===== src/rtl/axil_crossbar_wr_arb.sv =====
`timescale 1ns/1ps
// -----------------------------------------------------------------------------
// axil_crossbar_wr_arb
//
// N-master to 1-slave AXI-Lite write path with a local arbiter and a
// transaction lock. One master is granted when the block is idle. Its AW and W
// channels are forwarded to the slave. The grant is held until the B handshake
// for that master completes, and only then is another master considered.
//
// Optional feature (compile-time macro):
//   AXIL_WR_RR_EN  defined   -> round-robin arbitration. The search starts
//                               after the last granted master and wraps.
//                  undefined -> fixed priority. The lowest index with awvalid
//                               wins, and there is no pointer register.
//
// Parameters:
//   NUMBER_MASTER   masters competing for this slave port (>=2)
//   AXI_DATA_WIDTH  W data width (multiple of 8)
//   AXI_ADDR_WIDTH  AW address width
//
// Ports:
//   aclk, aresetn          clock (rising edge), synchronous active-low reset
//   grant_wr               one-hot current grant, all zero when idle
//   m_axil_aw*/w*/b*       per-master AXI-Lite write channels (unpacked data)
//   s_axil_aw*/w*/b*       slave-side AXI-Lite write channels
// -----------------------------------------------------------------------------
module axil_crossbar_wr_arb #(
  parameter int NUMBER_MASTER  = 4,
  parameter int AXI_DATA_WIDTH = 32,
  parameter int AXI_ADDR_WIDTH = 32
) (
  input  logic                          aclk,
  input  logic                          aresetn,
  output logic [NUMBER_MASTER-1:0]      grant_wr,

  input  logic [AXI_ADDR_WIDTH-1:0]     m_axil_awaddr  [NUMBER_MASTER],
  input  logic [NUMBER_MASTER-1:0]      m_axil_awvalid,
  output logic [NUMBER_MASTER-1:0]      m_axil_awready,
  input  logic [AXI_DATA_WIDTH-1:0]     m_axil_wdata   [NUMBER_MASTER],
  input  logic [AXI_DATA_WIDTH/8-1:0]   m_axil_wstrb   [NUMBER_MASTER],
  input  logic [NUMBER_MASTER-1:0]      m_axil_wvalid,
  output logic [NUMBER_MASTER-1:0]      m_axil_wready,
  output logic [1:0]                    m_axil_bresp   [NUMBER_MASTER],
  output logic [NUMBER_MASTER-1:0]      m_axil_bvalid,
  input  logic [NUMBER_MASTER-1:0]      m_axil_bready,

  output logic [AXI_ADDR_WIDTH-1:0]     s_axil_awaddr,
  output logic                          s_axil_awvalid,
  input  logic                          s_axil_awready,
  output logic [AXI_DATA_WIDTH-1:0]     s_axil_wdata,
  output logic [AXI_DATA_WIDTH/8-1:0]   s_axil_wstrb,
  output logic                          s_axil_wvalid,
  input  logic                          s_axil_wready,
  input  logic [1:0]                    s_axil_bresp,
  input  logic                          s_axil_bvalid,
  output logic                          s_axil_bready
);

  localparam int IDX_W = (NUMBER_MASTER > 1) ? $clog2(NUMBER_MASTER) : 1;

  typedef enum logic [1:0] {
    ST_IDLE,
    ST_XFER,
    ST_RESP
  } state_t;

  state_t                   r_state;
  logic [NUMBER_MASTER-1:0] r_grant;
  logic [IDX_W-1:0]         r_gidx;
  logic                     r_aw_done;
  logic                     r_w_done;
`ifdef AXIL_WR_RR_EN
  logic [IDX_W-1:0]         r_rr_ptr;
`endif

  logic                     w_any_req;
  logic [IDX_W-1:0]         w_arb_idx;
  logic                     w_s_aw_hs;
  logic                     w_s_w_hs;
  logic                     w_s_b_hs;
  logic                     w_aw_fin;
  logic                     w_w_fin;

  assign grant_wr = r_grant;

  // ---------------------------------------------------------------------------
  // Arbitration. Candidates are scanned from lowest to highest priority so the
  // last match in the loop is the winner.
  // ---------------------------------------------------------------------------
`ifdef AXIL_WR_RR_EN
  always_comb begin
    int unsigned v_cand;
    v_cand    = 0;
    w_arb_idx = '0;
    w_any_req = |m_axil_awvalid;
    // Offset NUMBER_MASTER is the last grant itself (lowest priority),
    // offset 1 is the master right after it (highest priority).
    for (int unsigned k = NUMBER_MASTER; k > 0; k--) begin
      v_cand = (32'(r_rr_ptr) + k) % NUMBER_MASTER;
      if (m_axil_awvalid[v_cand]) begin
        w_arb_idx = IDX_W'(v_cand);
      end
    end
  end
`else
  always_comb begin
    w_arb_idx = '0;
    w_any_req = |m_axil_awvalid;
    for (int unsigned k = NUMBER_MASTER; k > 0; k--) begin
      if (m_axil_awvalid[k-1]) begin
        w_arb_idx = IDX_W'(k - 1);
      end
    end
  end
`endif

  // ---------------------------------------------------------------------------
  // Handshake detection on the slave side
  // ---------------------------------------------------------------------------
  assign w_s_aw_hs = s_axil_awvalid & s_axil_awready;
  assign w_s_w_hs  = s_axil_wvalid  & s_axil_wready;
  assign w_s_b_hs  = s_axil_bvalid  & s_axil_bready;

  // A channel counts as finished if it was already done or completes now.
  assign w_aw_fin  = r_aw_done | w_s_aw_hs;
  assign w_w_fin   = r_w_done  | w_s_w_hs;

  // ---------------------------------------------------------------------------
  // Control FSM: grant, per-channel done flags and round-robin pointer
  // ---------------------------------------------------------------------------
  always_ff @(posedge aclk) begin
    if (!aresetn) begin
      r_state   <= ST_IDLE;
      r_grant   <= '0;
      r_gidx    <= '0;
      r_aw_done <= 1'b0;
      r_w_done  <= 1'b0;
`ifdef AXIL_WR_RR_EN
      r_rr_ptr  <= IDX_W'(NUMBER_MASTER - 1);
`endif
    end else begin
      case (r_state)
        ST_IDLE: begin
          if (w_any_req) begin
            r_grant <= NUMBER_MASTER'(1) << w_arb_idx;
            r_gidx  <= w_arb_idx;
`ifdef AXIL_WR_RR_EN
            r_rr_ptr <= w_arb_idx;
`endif
            r_state <= ST_XFER;
          end
        end

        ST_XFER: begin
          r_aw_done <= w_aw_fin;
          r_w_done  <= w_w_fin;
          if (w_aw_fin && w_w_fin) begin
            r_state <= ST_RESP;
          end
        end

        ST_RESP: begin
          if (w_s_b_hs) begin
            r_grant   <= '0;
            r_aw_done <= 1'b0;
            r_w_done  <= 1'b0;
            r_state   <= ST_IDLE;
          end
        end

        default: begin
          r_state   <= ST_IDLE;
          r_grant   <= '0;
          r_aw_done <= 1'b0;
          r_w_done  <= 1'b0;
        end
      endcase
    end
  end

  // ---------------------------------------------------------------------------
  // Slave-side routing from the granted master
  // ---------------------------------------------------------------------------
  always_comb begin
    s_axil_awaddr  = '0;
    s_axil_awvalid = 1'b0;
    s_axil_wdata   = '0;
    s_axil_wstrb   = '0;
    s_axil_wvalid  = 1'b0;
    s_axil_bready  = 1'b0;
    if (r_state != ST_IDLE) begin
      s_axil_awaddr  = m_axil_awaddr[r_gidx];
      s_axil_wdata   = m_axil_wdata[r_gidx];
      s_axil_wstrb   = m_axil_wstrb[r_gidx];
      s_axil_awvalid = m_axil_awvalid[r_gidx] & ~r_aw_done;
      s_axil_wvalid  = m_axil_wvalid[r_gidx]  & ~r_w_done;
    end
    // A slave B that shows up before RESP is left pending (bready held low).
    if (r_state == ST_RESP) begin
      s_axil_bready = m_axil_bready[r_gidx];
    end
  end

  // ---------------------------------------------------------------------------
  // Master-side returns: only the granted master sees ready/response
  // ---------------------------------------------------------------------------
  always_comb begin
    for (int unsigned m = 0; m < NUMBER_MASTER; m++) begin
      m_axil_awready[m] = 1'b0;
      m_axil_wready[m]  = 1'b0;
      m_axil_bvalid[m]  = 1'b0;
      m_axil_bresp[m]   = 2'b00;
      if (r_grant[m]) begin
        m_axil_bresp[m] = s_axil_bresp;
        if (r_state == ST_XFER) begin
          m_axil_awready[m] = s_axil_awready & ~r_aw_done;
          m_axil_wready[m]  = s_axil_wready  & ~r_w_done;
        end
        if (r_state == ST_RESP) begin
          m_axil_bvalid[m] = s_axil_bvalid;
        end
      end
    end
  end

endmodule


===== config.mk =====
export PLATFORM = asap7
export DESIGN_NAME = axil_crossbar_wr_arb
export DESIGN_NICKNAME = d
export VERILOG_FILES = /design/src/rtl/axil_crossbar_wr_arb.sv
export SDC_FILE = /design/constraint.sdc
export NUM_CORES = 1
export LEC_CHECK = 0
export ABC_AREA = 1
export BUFFER_PORTS_ARGS = -buffer_cell BUFx4_ASAP7_75t_R
export CAP_MARGIN = 0
export CORE_MARGIN = 1
export CORE_UTILIZATION = 35
export CORNER = BC
export DETAILED_ROUTE_END_ITERATION = 16
export PLACE_DENSITY = 0.75
export SYNTH_ARGS = -nofsm -noshare
export SYNTH_HDL_FRONTEND = slang
export SYNTH_SLANG_ARGS = --single-unit

===== constraint.sdc =====
# times in ps, capacitances in fF
create_clock -name aclk -period 220 [get_ports aclk]
set_input_delay 22 -clock aclk [delete_from_list [all_inputs] [get_ports aclk]]
set_output_delay 22 -clock aclk [all_outputs]
set_load 5 [all_outputs]

* Word level (Yosys, flattened, before mapping)
Cells that the tools add are included.
** Word-level totals
- Register bits after elaboration :: 10
- Logic and storage cells :: 89
** Cells by class
- Muxes and demuxes :: 54
- Bitwise logic cells :: 14
- Shift-type cells :: 1
- $lt $le $gt $ge :: 2
- Reductions and logical operators :: 8
- Equality and inequality tests :: 5
** Operator list (number)
- 32-bit 2-to-1 mux :: 6
- 32-bit binary-select mux with 2-bit select :: 2
- 1-bit 2-to-1 mux :: 22
- 2-bit 2-to-1 mux :: 11
- 4-bit 2-to-1 mux :: 5
- 4-bit case mux with 3 select lines :: 1
- 4-bit binary-select mux with 2-bit select :: 1
- 1-bit AND :: 7
- 1-bit binary-select mux with 2-bit select :: 3
- 2-bit inequality test, second input constant :: 3
- 1-bit case mux with 3 select lines :: 2
- 2-bit case mux with 3 select lines :: 1
- 3-bit AND reduction :: 2
- 1-bit NOT :: 4
- 2-bit AND reduction :: 2
- 4-bit OR reduction :: 1
- 1-bit by 2-bit left shift with 4-bit output, first input constant :: 1
- 3-bit greater-or-equal comparator, second input constant :: 1
- 2-bit by 3-bit < comparator with 1-bit output, second input constant :: 1
- 2-bit NOT with 3-bit output :: 1
- 2-bit by 1-bit equality test with 1-bit output, second input constant :: 1
- 2-bit equality test, second input constant :: 1
- 2-bit zero test :: 1
- 1-bit bitwise OR :: 2
- other kinds (2) :: 2

* Logic depth before layout (Yosys ltp)
Gate-level depths: netlist of the first run.
- Word-level depth :: 9
- Depth in mapped cells :: 8
- Gate-level depth less buffers :: 8

* Worst setup path before layout of the first run
No wires, ideal clock.
- Kind :: flip-flop to output port
- From :: register r_gidx[0]
- To :: output port s_axil_awaddr[21]
- Buffers on the path :: 3
- Arrival :: 154.8 ps
- Cell stages (with the launch flop) :: 7
- Slack :: 43.2 ps
- Cells stage by stage :: DFFHQNx1 -> BUFx6f -> BUFx4f -> BUFx3 -> OA21x2 -> OA21x2 -> OA21x2
** On the way
- Longest elaborated chain between the ends :: 5
** Ends and longest elaborated chain
- start, declared :: line 69 : logic [IDX_W-1:0] r_gidx;
- start signal, assigned :: line 146 : r_gidx <= w_arb_idx;
- 2-bit NOT with 3-bit output (not written as such) :: line 192 : s_axil_awaddr = m_axil_awaddr[r_gidx];
- 32-bit binary-select mux with 2-bit select :: line 192
- 32-bit 2-to-1 mux (not written as such) (2 in series) :: line 192
- 32-bit 2-to-1 mux :: line 191 : if (r_state != ST_IDLE) begin
- end, declared :: line 47 : output logic [AXI_ADDR_WIDTH-1:0] s_axil_awaddr,
Every way passes these cells. The select of a mux whose other input is x is not followed.

* Worst setup path after layout of the first run
- From :: register r_gidx[0]
- To :: output port s_axil_awaddr[15]
The elaborated chain is that of the path after synthesis.

==> summary.md, run 1 <==
| Metric | Value |
|---|---|
| Slew Limit Headroom | 0.827 |
| Post-synthesis average cell area | roughly 0.1 µm² |
| Required time at the endpoint of the critical path | roughly 200 ps |
| WP buf/inv | 4 |
| Maximum number of pins on one net before global-route repair | between 70 and 80 |
| Outcome | finished, violations left |
| Fraction of final layout cells sized beyond drive strength 1 | 0.869 |
| Arrival time at the worst endpoint | 207 ps |
| Synth warnings | 1 |
| Post-Syn Area | 53.2 µm² |
| CP peak stage delay | between 50 and 60 ps |
| Cell-internal power | 0.000649 W |
| Switching power as a share of total power | 0.372 |
| Commonest non-fill, non-tap cell in the layout | OA21x2_ASAP7_75t_R |
| Footprint of the flip-flops and latches | between 2 and 3 µm² |
| Reported max-cap violation count | 0 |
| Post-route fraction of the period consumed by the critical path | 1.04 |
| Area of the multi-input gates | 44.8 µm² |
| Async set-reset flop share out of synthesis | 0 |
| Worst-case clock skew | 0.834 ps |
| Final hold slack | 9.35 ps |
| Effective utilization at floorplan | 0.357 |
| Number of buffers added on ports | slightly below 400 |
| Combined global-route utilization of all metal layers | 0.146 |
| Site Rows | 45 |
| Min-delay worst type | input port to flop |
| Number of distinct library cell variants in the gate-level netlist after synthesis | 22 |
| Hold Buf Count CTS | 0 |
| DR vias/cell | 7.17 |
| Worst supply voltage drop on vdd | about 2800 µV |
| Overall power consumption | approximately 0.0010 W |
| Count of nets left with antenna violations after detail routing | 0 |
| Setup repair after global routing missed its margin | yes |
| Final hold vios | 0 |
| Post-place instance area | approximately 93 µm² |
| DP Cell Count | 969 |
| Violated checks | negative setup slack |
| Worst-case setup margin in the final layout | -9.05 ps |
| Chip Height | between 10 and 15 µm |
| Leakage power figure | 83.3 nW |
| Register share of total power | 0.077 |
| Clock tree from TritonCTS | done |
| Average wire per cell in the routed design | 2.57 µm |
| Period minus WS final | ~230 ps |
| Actual transition at the worst max-transition pin | 55.2 ps |
| Dominant cells by area after synthesis | OA21x2_ASAP7_75t_R 66%, BUFx2_ASAP7_75t_R 6.6%, DFFHQNx1_ASAP7_75t_R 5.5%, OAI21x1_ASAP7_75t_R 3.7%, NOR2x1_ASAP7_75t_R 3.5% |
| Overall via count from detail_route | slightly above 7,000 |
| Sum of negative setup slack | -275 ps |
| Clock edge transition at the registers on the reported setup and hold paths | between 10 and 15 ps |
| Sort of element at the start of the critical path | flop |
| Final Max Slew Viols | 0 |
| Filler Cells Inserted | 837 |
| Synthesized instance count | between 500 and 600 |
| CTS HTree Levels | 1 |
| Final cell count without fillers | approximately 1,000 |
| Gpl congestion | 0.608 |
| M2 track utilization from global routing | 0.308 |
| Dpl hpwl | between 1500 and 2000 µm |
| Number of global-route vias before repair | about 7,000 |
| Horizontal die dimension | ~14 µm |
| Final Instance Area | around 100 µm² |
| Core region area | between 100 and 150 µm² |
| Number of detailed-routing iterations run before antenna repair | 4 |
| Overall overflow remaining after global route | 0 |
| Later-pin clock latency in the skew report | 36 ps |
| Chain of cells forming the critical path | BUFx6f -> BUFx12f -> BUFx16f -> OA21x2 -> OA21x2 -> OA21x2 -> BUFx6f |
| Clock network fraction of design power | 0.062 |
| M4 usage | 0.0688 |
| GR peak layer | M2 |
| CP Max Fanout | 5 |
| Layout Area Growth over Synthesis | 91.7% |
| Global-route wire length before repair | between 3000 and 4000 µm |
| Sink count of the clock tree | 10 |
| Cell with the biggest individual delay on the critical path | DFFHQNx3_ASAP7_75t_R |
| Synthesized flop and latch total | 10 |
| Switching power | roughly 0.00038 W |
| Area share of the largest cell type after synthesis | 0.660 |
| Die outline area | between 200 and 250 µm² |
| Post-detailed-routing wire length | 2580 µm |
| Timing-limited maximum frequency | 4370 MHz |
| Cell type group with the largest total delay on the critical path | buffers and inverters |
| Type of the worst setup path | flop to primary output |
| Sequential element share of the synthesized area | 0.0549 |
| Leading area contributor after synthesis | OA21x2_ASAP7_75t_R |
| Number of buffers on the longest clock path | 2 |
| Total clock buffers created by CTS | 3 |
| Starting DRT DRC Count | between 100 and 150 |
| Power per unit of standard cell area | ~10,000 nW/µm² |
| Combinational share of power | 0.860 |
| Number of antenna diodes | 0 |
| Leading cell types in the layout, fill and taps excluded | 344 x OA21x2_ASAP7_75t_R, 334 x BUFx4_ASAP7_75t_R, 44 x BUFx6f_ASAP7_75t_R, 27 x INVx1_ASAP7_75t_R, 22 x BUFx4f_ASAP7_75t_R |
| # nets final | between 1,000 and 1,500 |
| Nature of the critical path endpoint | primary output |
| Syn nets | around 800 |
| Global Route M3 Usage | 0.263 |
| Setup Viol. Count Final | 62 |
| Most frequent cell on the critical path | OA21x2_ASAP7_75t_R |
| DRC violation count after routing | 0 |
| Prevailing post-synth register cell | DFFHQNx1_ASAP7_75t_R |
| Clock Tree Root | BUFx4_ASAP7_75t_R |
| Boundary Pins | approximately 390 |
## power by group through the flow
stage / clock [W] / combinational (W) / sequential (W)
detailed placement: 0 / 0.000777 / 0.0000816
CTS: 0.0000640 / 0.000873 / 0.0000801
finish: 0.0000646 / 0.000890 / 0.0000798
floorplan: 0 / 0.000464 / 0.0000801
global placement: 0 / 0.000771 / 0.0000816
global route: 0.0000680 / 0.000913 / 0.0000801
## metal layers
metal	up-vias	routed length (µm)
M5	2	255
M4	230	363
M6	0	0
M3	694	1090
M1	2678	-
M7	-	0
M2	3592	870
## through the flow
step	setup slack (ps)	util
floorplan	43.2	-
global placement	14.6	0.626
detailed placement	11.1	0.626
CTS	-5.14	0.675
global route	-12.8	0.684
finish	-9.05	0.684
## state kept, by name (all words and copies together), names as in the netlist
| signal | count |
|---|---|
| r_state | 2 |
| r_w_done | 1 |
| r_gidx | 2 |
| grant_wr | 4 |
| r_aw_done | 1 |
## final timing paths
kind	start	slack (ps)	end	cells past startpoint
hold / removal	aresetn	9	grant_wr[3]$_SDFFE_PN0P_	3
setup reg to reg	r_gidx[1]$_SDFFE_PN0P_	16	grant_wr[1]$_SDFFE_PN0P_	10
hold reg to reg	grant_wr[3]$_SDFFE_PN0P_	44	grant_wr[3]$_SDFFE_PN0P_	1
setup / recovery	r_gidx[0]$_SDFFE_PN0P_	-9	s_axil_awaddr[15]	7
## synth_stat cells, types with 3 or more instances
cell	instances
INVx1_ASAP7_75t_R	28
BUFx2_ASAP7_75t_R	48
BUFx3_ASAP7_75t_R	4
INVx2_ASAP7_75t_R	4
AOI21x1_ASAP7_75t_R	14
OAI21x1_ASAP7_75t_R	17
AND4x1_ASAP7_75t_R	8
DFFHQNx1_ASAP7_75t_R	10
NAND3x1_ASAP7_75t_R	3
NOR2x1_ASAP7_75t_R	21
OA21x2_ASAP7_75t_R	344
NAND2x1_ASAP7_75t_R	16
AND3x1_ASAP7_75t_R	4
## cell families after synthesis
group / count (synthesis) / synth area share
compound gates: 377 / 0.732
flops: 10 / 0.0549
buf+inv: 86 / 0.105
simple gates: 60 / 0.109
## cell type report
cell class                 instances  area share
clock buffer                       4     0.00372
inverter                          32      0.0159
multi-input combinational        437       0.440
sequential                        10      0.0292
tap                               90      0.0258
timing repair buffer             430       0.485
timing repair inverter             1    0.000859
## repair_timing
action,4_1_cts,5_1_grt
setup buffers,10,6
resized for setup,115,23
cloned,14,1
endpoints found under the setup margin,71,71
pin swaps,6,5
## worst register-to-register path, stage by stage, from the launching register on
cell and delay [ps]:
DFFHQNx2_ASAP7_75t_R 44, BUFx3_ASAP7_75t_R 17, BUFx8_ASAP7_75t_R 26, OAI21x1_ASAP7_75t_R 23, NOR2x2_ASAP7_75t_R 11, BUFx3_ASAP7_75t_R 16
INVx2_ASAP7_75t_R 5, AOI21x1_ASAP7_75t_R 7, OAI21x1_ASAP7_75t_R 16, OAI21x1_ASAP7_75t_R 16, OAI21x1_ASAP7_75t_R 12
(Power assumes the default switching activity.)
==> run 2, diff against run 1 <==
--- a/config.mk
+++ b/config.mk
@@ -11,8 +11,10 @@
 export CORE_MARGIN = 1
 export CORE_UTILIZATION = 35
 export CORNER = BC
+export CTS_BUF_LIST = BUFx4_ASAP7_75t_R
 export DETAILED_ROUTE_END_ITERATION = 16
 export PLACE_DENSITY = 0.75
 export SYNTH_ARGS = -nofsm -noshare
 export SYNTH_HDL_FRONTEND = slang
 export SYNTH_SLANG_ARGS = --single-unit
+export TNS_END_PERCENT = 100
==> constraint.sdc (replaced) <==
# times in ps, capacitances in fF
create_clock -name aclk -period 296 [get_ports aclk]
set_input_delay 29.6 -clock aclk [delete_from_list [all_inputs] [get_ports aclk]]
set_output_delay 29.6 -clock aclk [all_outputs]
set_load 5 [all_outputs]
==> run 2 against run 1 <==
The run now ends clean. Utilization decreased by 6.2 points. Final cell count decreased by 3.5%. Clock skew increased by 0.56 ps. Combinational power decreased by 35%. First-iteration DRC count increased by 22%. Die area unchanged. Routed wire length decreased by 9.1%. Register-to-register slack improved by 63 ps. Global-route usage decreased by 1.2 points. Final area decreased by 9.0%. Via count decreased by 5.1%. Power decreased by 34%. Critical path type unchanged. Critical endpoint is now s_axil_wdata[4].
==> summary.md, run 2 (synthesis gave the netlist of run 1 again) <==
| Metric | Value |
|---|---|
| Setup repair after global routing missed its margin | no |
| Final hold slack | 16.7 ps (+7.37 ps) |
| Overall overflow remaining after global route | 0 (unchanged) |
| CTS HTree Levels | 1 (unchanged) |
| Footprint of the flip-flops and latches | 2.96 µm² (-0.49%) |
| DR vias/cell | 7.05 (-1.6%) |
| Horizontal die dimension | 14.3 µm (unchanged) |
| Post-cts gate resize count | 0 (-100%) |
| Boundary Pins | 386 (unchanged) |
| Starting DRT DRC Count | 167 (+22%) |
| Chain of cells forming the critical path | BUFx6f -> BUFx6f -> OA21x2 -> OA21x2 -> OA21x2 -> BUFx4 |
| Global-route wire length before repair | 3560 µm (-7.1%) |
| M3 wire length | 977 µm (-11%) |
| Filler Cells Inserted | 849 (+1.4%) |
| Worst-case clock skew | 1.39 ps (+0.560 ps) |
| DRC violation count after routing | 0 (unchanged) |
| Routed wire length on M4 | 338 µm (-6.9%) |
| Number of antenna diodes | 0 (unchanged) |
| Leakage power figure | 69.8 nW (-16%) |
| Effective utilization at floorplan | 0.357 (unchanged) |
| Nature of the critical path endpoint | primary output |
| Leading cell types in the layout, fill and taps excluded | 389 x BUFx4_ASAP7_75t_R, 344 x OA21x2_ASAP7_75t_R, 28 x INVx1_ASAP7_75t_R, 21 x NOR2x1_ASAP7_75t_R, 17 x OAI21x1_ASAP7_75t_R |
| WL M2 | 780 µm (-10%) |
| Site Rows | 45 (unchanged) |
| Final cell utilization of the core | 0.622 (-0.0618) |
| Setup Viol. Count Final | 0 (-100%) |
| Total clock buffers created by CTS | 3 (unchanged) |
| Final Max Slew Viols | 0 (unchanged) |
| Sink count of the clock tree | 10 (unchanged) |
| Cell type group with the largest total delay on the critical path | buffers and inverters |
| Power per unit of standard cell area | 7380 nW/µm² (-27%) |
| Timing-limited maximum frequency | roughly 3600 MHz |
| Type of the worst setup path | flop to primary output |
| Combined global-route utilization of all metal layers | 0.134 (-0.0117) |
| Fraction of final layout cells sized beyond drive strength 1 | 0.859 (-0.00978) |
| Dpl hpwl | 1930 µm (-0.99%) |
| Post-route fraction of the period consumed by the critical path | 0.932 |
| Area of the multi-input gates | 44.7 µm² (-0.26%) |
| Number of buffers on the longest clock path | 2 (unchanged) |
| Final hold vios | 0 (unchanged) |
| Clock tree from TritonCTS | done |
| CP Max Fanout | 73 (+68) |
| Reported max-cap violation count | 0 (unchanged) |
| Number of detailed-routing iterations run before antenna repair | 4 (unchanged) |
| Overall via count from detail_route | 6,832 (-5.1%) |
| Die outline area | 205 µm² (unchanged) |
| Outcome | finished clean |
| Layout Area Growth over Synthesis | 74.4% |
| Maximum number of pins on one net before global-route repair | 75 (unchanged) |
| Setup bufs post-CTS | 0 (-10) |
| Count of nets left with antenna violations after detail routing | 0 (unchanged) |
| Required time at the endpoint of the critical path | 266 ps (+68 ps) |
| Hold Buf Count CTS | 0 (unchanged) |
| Core region area | 149 µm² (unchanged) |
| Number of buffers added on ports | 385 (unchanged) |
| Clock Tree Root | BUFx4_ASAP7_75t_R |
| Commonest non-fill, non-tap cell in the layout | BUFx4_ASAP7_75t_R |
| Most frequent cell on the critical path | OA21x2_ASAP7_75t_R |
| Cell with the biggest individual delay on the critical path | DFFHQNx3_ASAP7_75t_R |
| Number of global-route vias before repair | 6,690 (-2.7%) |
| Clock edge transition at the registers on the reported setup and hold paths | 12 ps (about the same) |
| Later-pin clock latency in the skew report | 36 ps (about the same) |
| WP buf/inv | 3 (-1) |
| Worst supply voltage drop on vdd | 1900 µV (-32%) |
| Max FFs per register | 4 (unchanged) |
| Sort of element at the start of the critical path | flop |
| Arrival time at the worst endpoint | 246 ps (+39 ps) |
| CP peak stage delay | 52 ps (-4 ps) |
| Sum of negative setup slack | 0 ps (+275 ps) |
| Slew Limit Headroom | 0.505 (-0.322) |
| Chip Height | 14.3 µm (unchanged) |
| # nets final | 1,171 (-2.9%) |
| Min-delay worst type | input port to flop |
| Gpl congestion | 0.614 (+0.99%) |
| Post-detailed-routing wire length | 2350 µm (-9.1%) |
| Average wire per cell in the routed design | 2.42 µm (-5.8%) |
| Period minus WS final | approximately 280 ps |
| Actual transition at the worst max-transition pin | 158 ps (+103 ps) |
## run 2: worst paths after layout
kind / startpoint / to / slack (ps) / cells after the start
worst min register to register: grant_wr[1]$_SDFFE_PN0P_ / grant_wr[1]$_SDFFE_PN0P_ / 44 / 1
worst max-delay path: r_gidx[0]$_SDFFE_PN0P_ / s_axil_wdata[4] / 20 / 6
worst min-delay path: aresetn / r_state[1]$_SDFFE_PN0P_ / 17 / 3
worst max register to register: r_gidx[1]$_SDFFE_PN0P_ / r_state[1]$_SDFFE_PN0P_ / 79 / 8
## run 2: power by group
part           internal, W  switching, W
Sequential       0.0000553    0.00000360
Combinational     0.000339      0.000236
Clock            0.0000321     0.0000183
## run 2: layer usage
layer | global-route usage | up-vias | part of all wire
M1 | - | 2608 | -
M2 | 0.265 | 3374 | 0.33
M3 | 0.243 | 619 | 0.42
M4 | 0.0755 | 229 | 0.14
M5 | 0.0793 | 2 | 0.11
M6 | 0 | 0 | 0
M7 | 0 | - | 0
## run 2: worst min-delay path, cell delays in order
cell and delay (ps):
BUFx4_ASAP7_75t_R 18, OAI21x1_ASAP7_75t_R 9, AOI21x1_ASAP7_75t_R 6
## run 2: final cells by class
cell class | count | area share
flip-flops and latches | 10 | 0.0319
repair buffers | 396 | 0.437
clock buffers | 4 | 0.00440
well taps | 90 | 0.0283
multi-input cells | 437 | 0.482
inverters | 32 | 0.0159
## run 2: per-stage QoR
step	cells	instance area (µm²)	power (W)	setup slack [ps]
2_1_floorplan	533	53.2	0.000405	112
3_3_place_gp	965	92.3	0.000631	66.0
3_5_place_dp	965	92.3	0.000634	64.9
4_1_cts	969	92.7	0.000685	25.9
5_1_grt	969	92.7	0.000705	13.3
6_report	969	92.7	0.000684	20.2
==> run 3, diff against run 2 <==
--- a/config.mk
+++ b/config.mk
@@ -13,7 +13,7 @@
 export CORNER = BC
 export CTS_BUF_LIST = BUFx4_ASAP7_75t_R
 export DETAILED_ROUTE_END_ITERATION = 16
-export PLACE_DENSITY = 0.75
+export PLACE_DENSITY = 0.77
 export SYNTH_ARGS = -nofsm -noshare
 export SYNTH_HDL_FRONTEND = slang
 export SYNTH_SLANG_ARGS = --single-unit
==> constraint.sdc (replaced) <==
# times in ps, capacitances in fF
create_clock -name aclk -period 250 [get_ports aclk]
set_input_delay 25 -clock aclk [delete_from_list [all_inputs] [get_ports aclk]]
set_output_delay 25 -clock aclk [all_outputs]
set_load 5 [all_outputs]
==> run 3 against run 2 <==
Sequential power grew 21%. Via count is 0.16% higher. Final cell count is 0.62% higher. Worst hold slack got worse by 5.4 ps. Power rose by 20%. Sequential share of layout area down 0.066 points. Clock power is 4.8% higher.
==> summary.md, run 3 (synthesis gave the netlist of run 1 again) <==
| Metric | Value |
|---|---|
| Number of buffers on the longest clock path | 2 (unchanged) |
| Leakage power figure | 72.7 nW (+4.2%) |
| Combined global-route utilization of all metal layers | 0.132 (-0.00235) |
| Type of the worst setup path | flop to primary output |
| Worst supply voltage drop on vdd | 2060 µV (+8.6%) |
| Number of global-route vias before repair | 6,581 (-1.6%) |
| Commonest non-fill, non-tap cell in the layout | BUFx4_ASAP7_75t_R |
| Post-placement setup slack | 39.7 ps (-25.2 ps) |
| Overall power consumption | 0.000822 W (+20%) |
| Clock tree from TritonCTS | done |
| Die outline area | 205 µm² (unchanged) |
| # nets final | 1,177 (+0.51%) |
| Required time at the endpoint of the critical path | 225 ps (-41 ps) |
| Site Rows | 45 (unchanged) |
| Slew Limit Headroom | 0.665 (+0.160) |
| Post-detailed-routing wire length | 2390 µm (+1.7%) |
| Dpl hpwl | 1920 µm (-0.97%) |
| Power per unit of standard cell area | 8680 nW/µm² (+18%) |
| Arrival time at the worst endpoint | 222 ps (-24 ps) |
| DR vias/cell | 7.02 (-0.46%) |
| Effective utilization at floorplan | 0.357 (unchanged) |
| Core region area | 149 µm² (unchanged) |
| Count of nets left with antenna violations after detail routing | 0 (unchanged) |
| Max FFs per register | 4 (unchanged) |
| Sort of element at the start of the critical path | flop |
| Gpl congestion | 0.612 (-0.31%) |
| Boundary Pins | 386 (unchanged) |
| Overall overflow remaining after global route | 0 (unchanged) |
| Final Max Slew Viols | 0 (unchanged) |
| Worst-case setup margin in the final layout | 2.58 ps (-17.6 ps) |
| Chip Height | 14.3 µm (unchanged) |
| Fraction of final layout cells sized beyond drive strength 1 | 0.862 (+0.00322) |
| Worst-case clock skew | 1.46 ps (+0.0653 ps) |
| Setup Viol. Count Final | 0 (unchanged) |
| Clock Tree Root | BUFx4_ASAP7_75t_R |
| Sink count of the clock tree | 10 (unchanged) |
| Number of buffers added on ports | 385 (unchanged) |
| Hold Buf Count CTS | 0 (unchanged) |
| Post-route fraction of the period consumed by the critical path | 0.990 |
| Global-route wire length before repair | 3490 µm (-2.0%) |
| Average wire per cell in the routed design | 2.45 µm (+1.0%) |
| Outcome | finished clean |
| Layout Area Growth over Synthesis | 78.0% |
| Total clock buffers created by CTS | 3 (unchanged) |
| Period minus WS final | around 250 ps |
| Nature of the critical path endpoint | primary output |
| DRC violation count after routing | 0 (unchanged) |
| Overall via count from detail_route | 6,843 (+0.16%) |
| Leading cell types in the layout, fill and taps excluded | 388 x BUFx4_ASAP7_75t_R, 344 x OA21x2_ASAP7_75t_R, 28 x INVx1_ASAP7_75t_R, 21 x NOR2x1_ASAP7_75t_R, 17 x OAI21x1_ASAP7_75t_R |
| Later-pin clock latency in the skew report | 36 ps (about the same) |
| Reported max-cap violation count | 0 (unchanged) |
| Min-delay worst type | input port to flop |
| CTS HTree Levels | 1 (unchanged) |
| Horizontal die dimension | 14.3 µm (unchanged) |
| Starting DRT DRC Count | 78 (-53%) |
| CP Max Fanout | 37 (-49%) |
| Sum of negative setup slack | 0 ps (unchanged) |
| Number of antenna diodes | 0 (unchanged) |
| Timing-limited maximum frequency | ~4000 MHz |
| Actual transition at the worst max-transition pin | 107 ps (-51.0 ps) |
| Maximum number of pins on one net before global-route repair | 147 (+96%) |
| Clock edge transition at the registers on the reported setup and hold paths | 12 ps (about the same) |
| Number of detailed-routing iterations run before antenna repair | 4 (unchanged) |
| Final hold vios | 0 (unchanged) |
## run 3: cell types whose count changed in the layout (fill, tap and decap cells not counted), moves of 2 or more
cell	change
BUFx16f_ASAP7_75t_R	+2
BUFx24_ASAP7_75t_R	+2
NAND2x2_ASAP7_75t_R	+2
NAND2x1_ASAP7_75t_R	-2
## run 3: power breakdown
part           internal, W  switching [W]
clock network    0.0000298      0.0000230
registers        0.0000653     0.00000573
logic             0.000414       0.000284
## run 3: path summary, 6_finish.rpt
kind	slack (ps)	cells after the start	to	start
min	11	3	r_state[1]$_SDFFE_PN0P_	aresetn
max reg2reg	42	9	r_state[1]$_SDFFE_PN0P_	r_gidx[0]$_SDFFE_PN0P_
min reg2reg	45	1	grant_wr[3]$_SDFFE_PN0P_	grant_wr[3]$_SDFFE_PN0P_
max	3	6	s_axil_awaddr[31]	r_gidx[0]$_SDFFE_PN0P_
## run 3: area by class of cell
type	instances	area [µm²]
clock buffers	3	0.306
multi-input cells	437	44.8
repair inverters	1	0.0875
inverters	32	1.52
well taps	90	2.62
repair buffers	401	42.3
flip-flops and latches	10	2.96
fillers	849	54.3
clock inverters	1	0.0583
## run 3: layer usage
| metal | wire length, µm | part of all wire | track usage | vias to the layer above |
|---|---|---|---|---|
| M2 | 810 | 0.34 | 0.269 | 3379 |
| M5 | 250 | 0.10 | 0.0781 | 0 |
| M4 | 353 | 0.15 | 0.0740 | 213 |
| M1 | - | - | - | 2620 |
| M6 | 0 | 0 | 0 | 0 |
| M7 | 0 | 0 | 0 | - |
| M3 | 974 | 0.41 | 0.231 | 631 |
## run 3: worst max-delay path: stages, from the launching register on
cell                  delay, ps
DFFHQNx3_ASAP7_75t_R         61
BUFx3_ASAP7_75t_R            22
BUFx16f_ASAP7_75t_R          18
OA21x2_ASAP7_75t_R           22
OA21x2_ASAP7_75t_R           12
OA21x2_ASAP7_75t_R           16
BUFx4_ASAP7_75t_R            21
## run 3: timing repair
item | 4_1_cts | 5_1_grt
setup buffers | 0 | 4
endpoints found under the setup margin | 0 | 69
gates resized for setup | 0 | 5
## run 3: per-stage QoR
stage / std cells / cell area [µm²] / hold WS [ps] / util
floorplan: 533 / 53.2 / 27.2 / -
global placement: 963 / 92.8 / 43.6 / 0.623
detailed placement: 963 / 92.8 / 44.0 / 0.623
CTS: 967 / 93.2 / 11.2 / 0.626
global route: 975 / 94.6 / 11.3 / 0.635
finish: 975 / 94.6 / 11.3 / 0.635
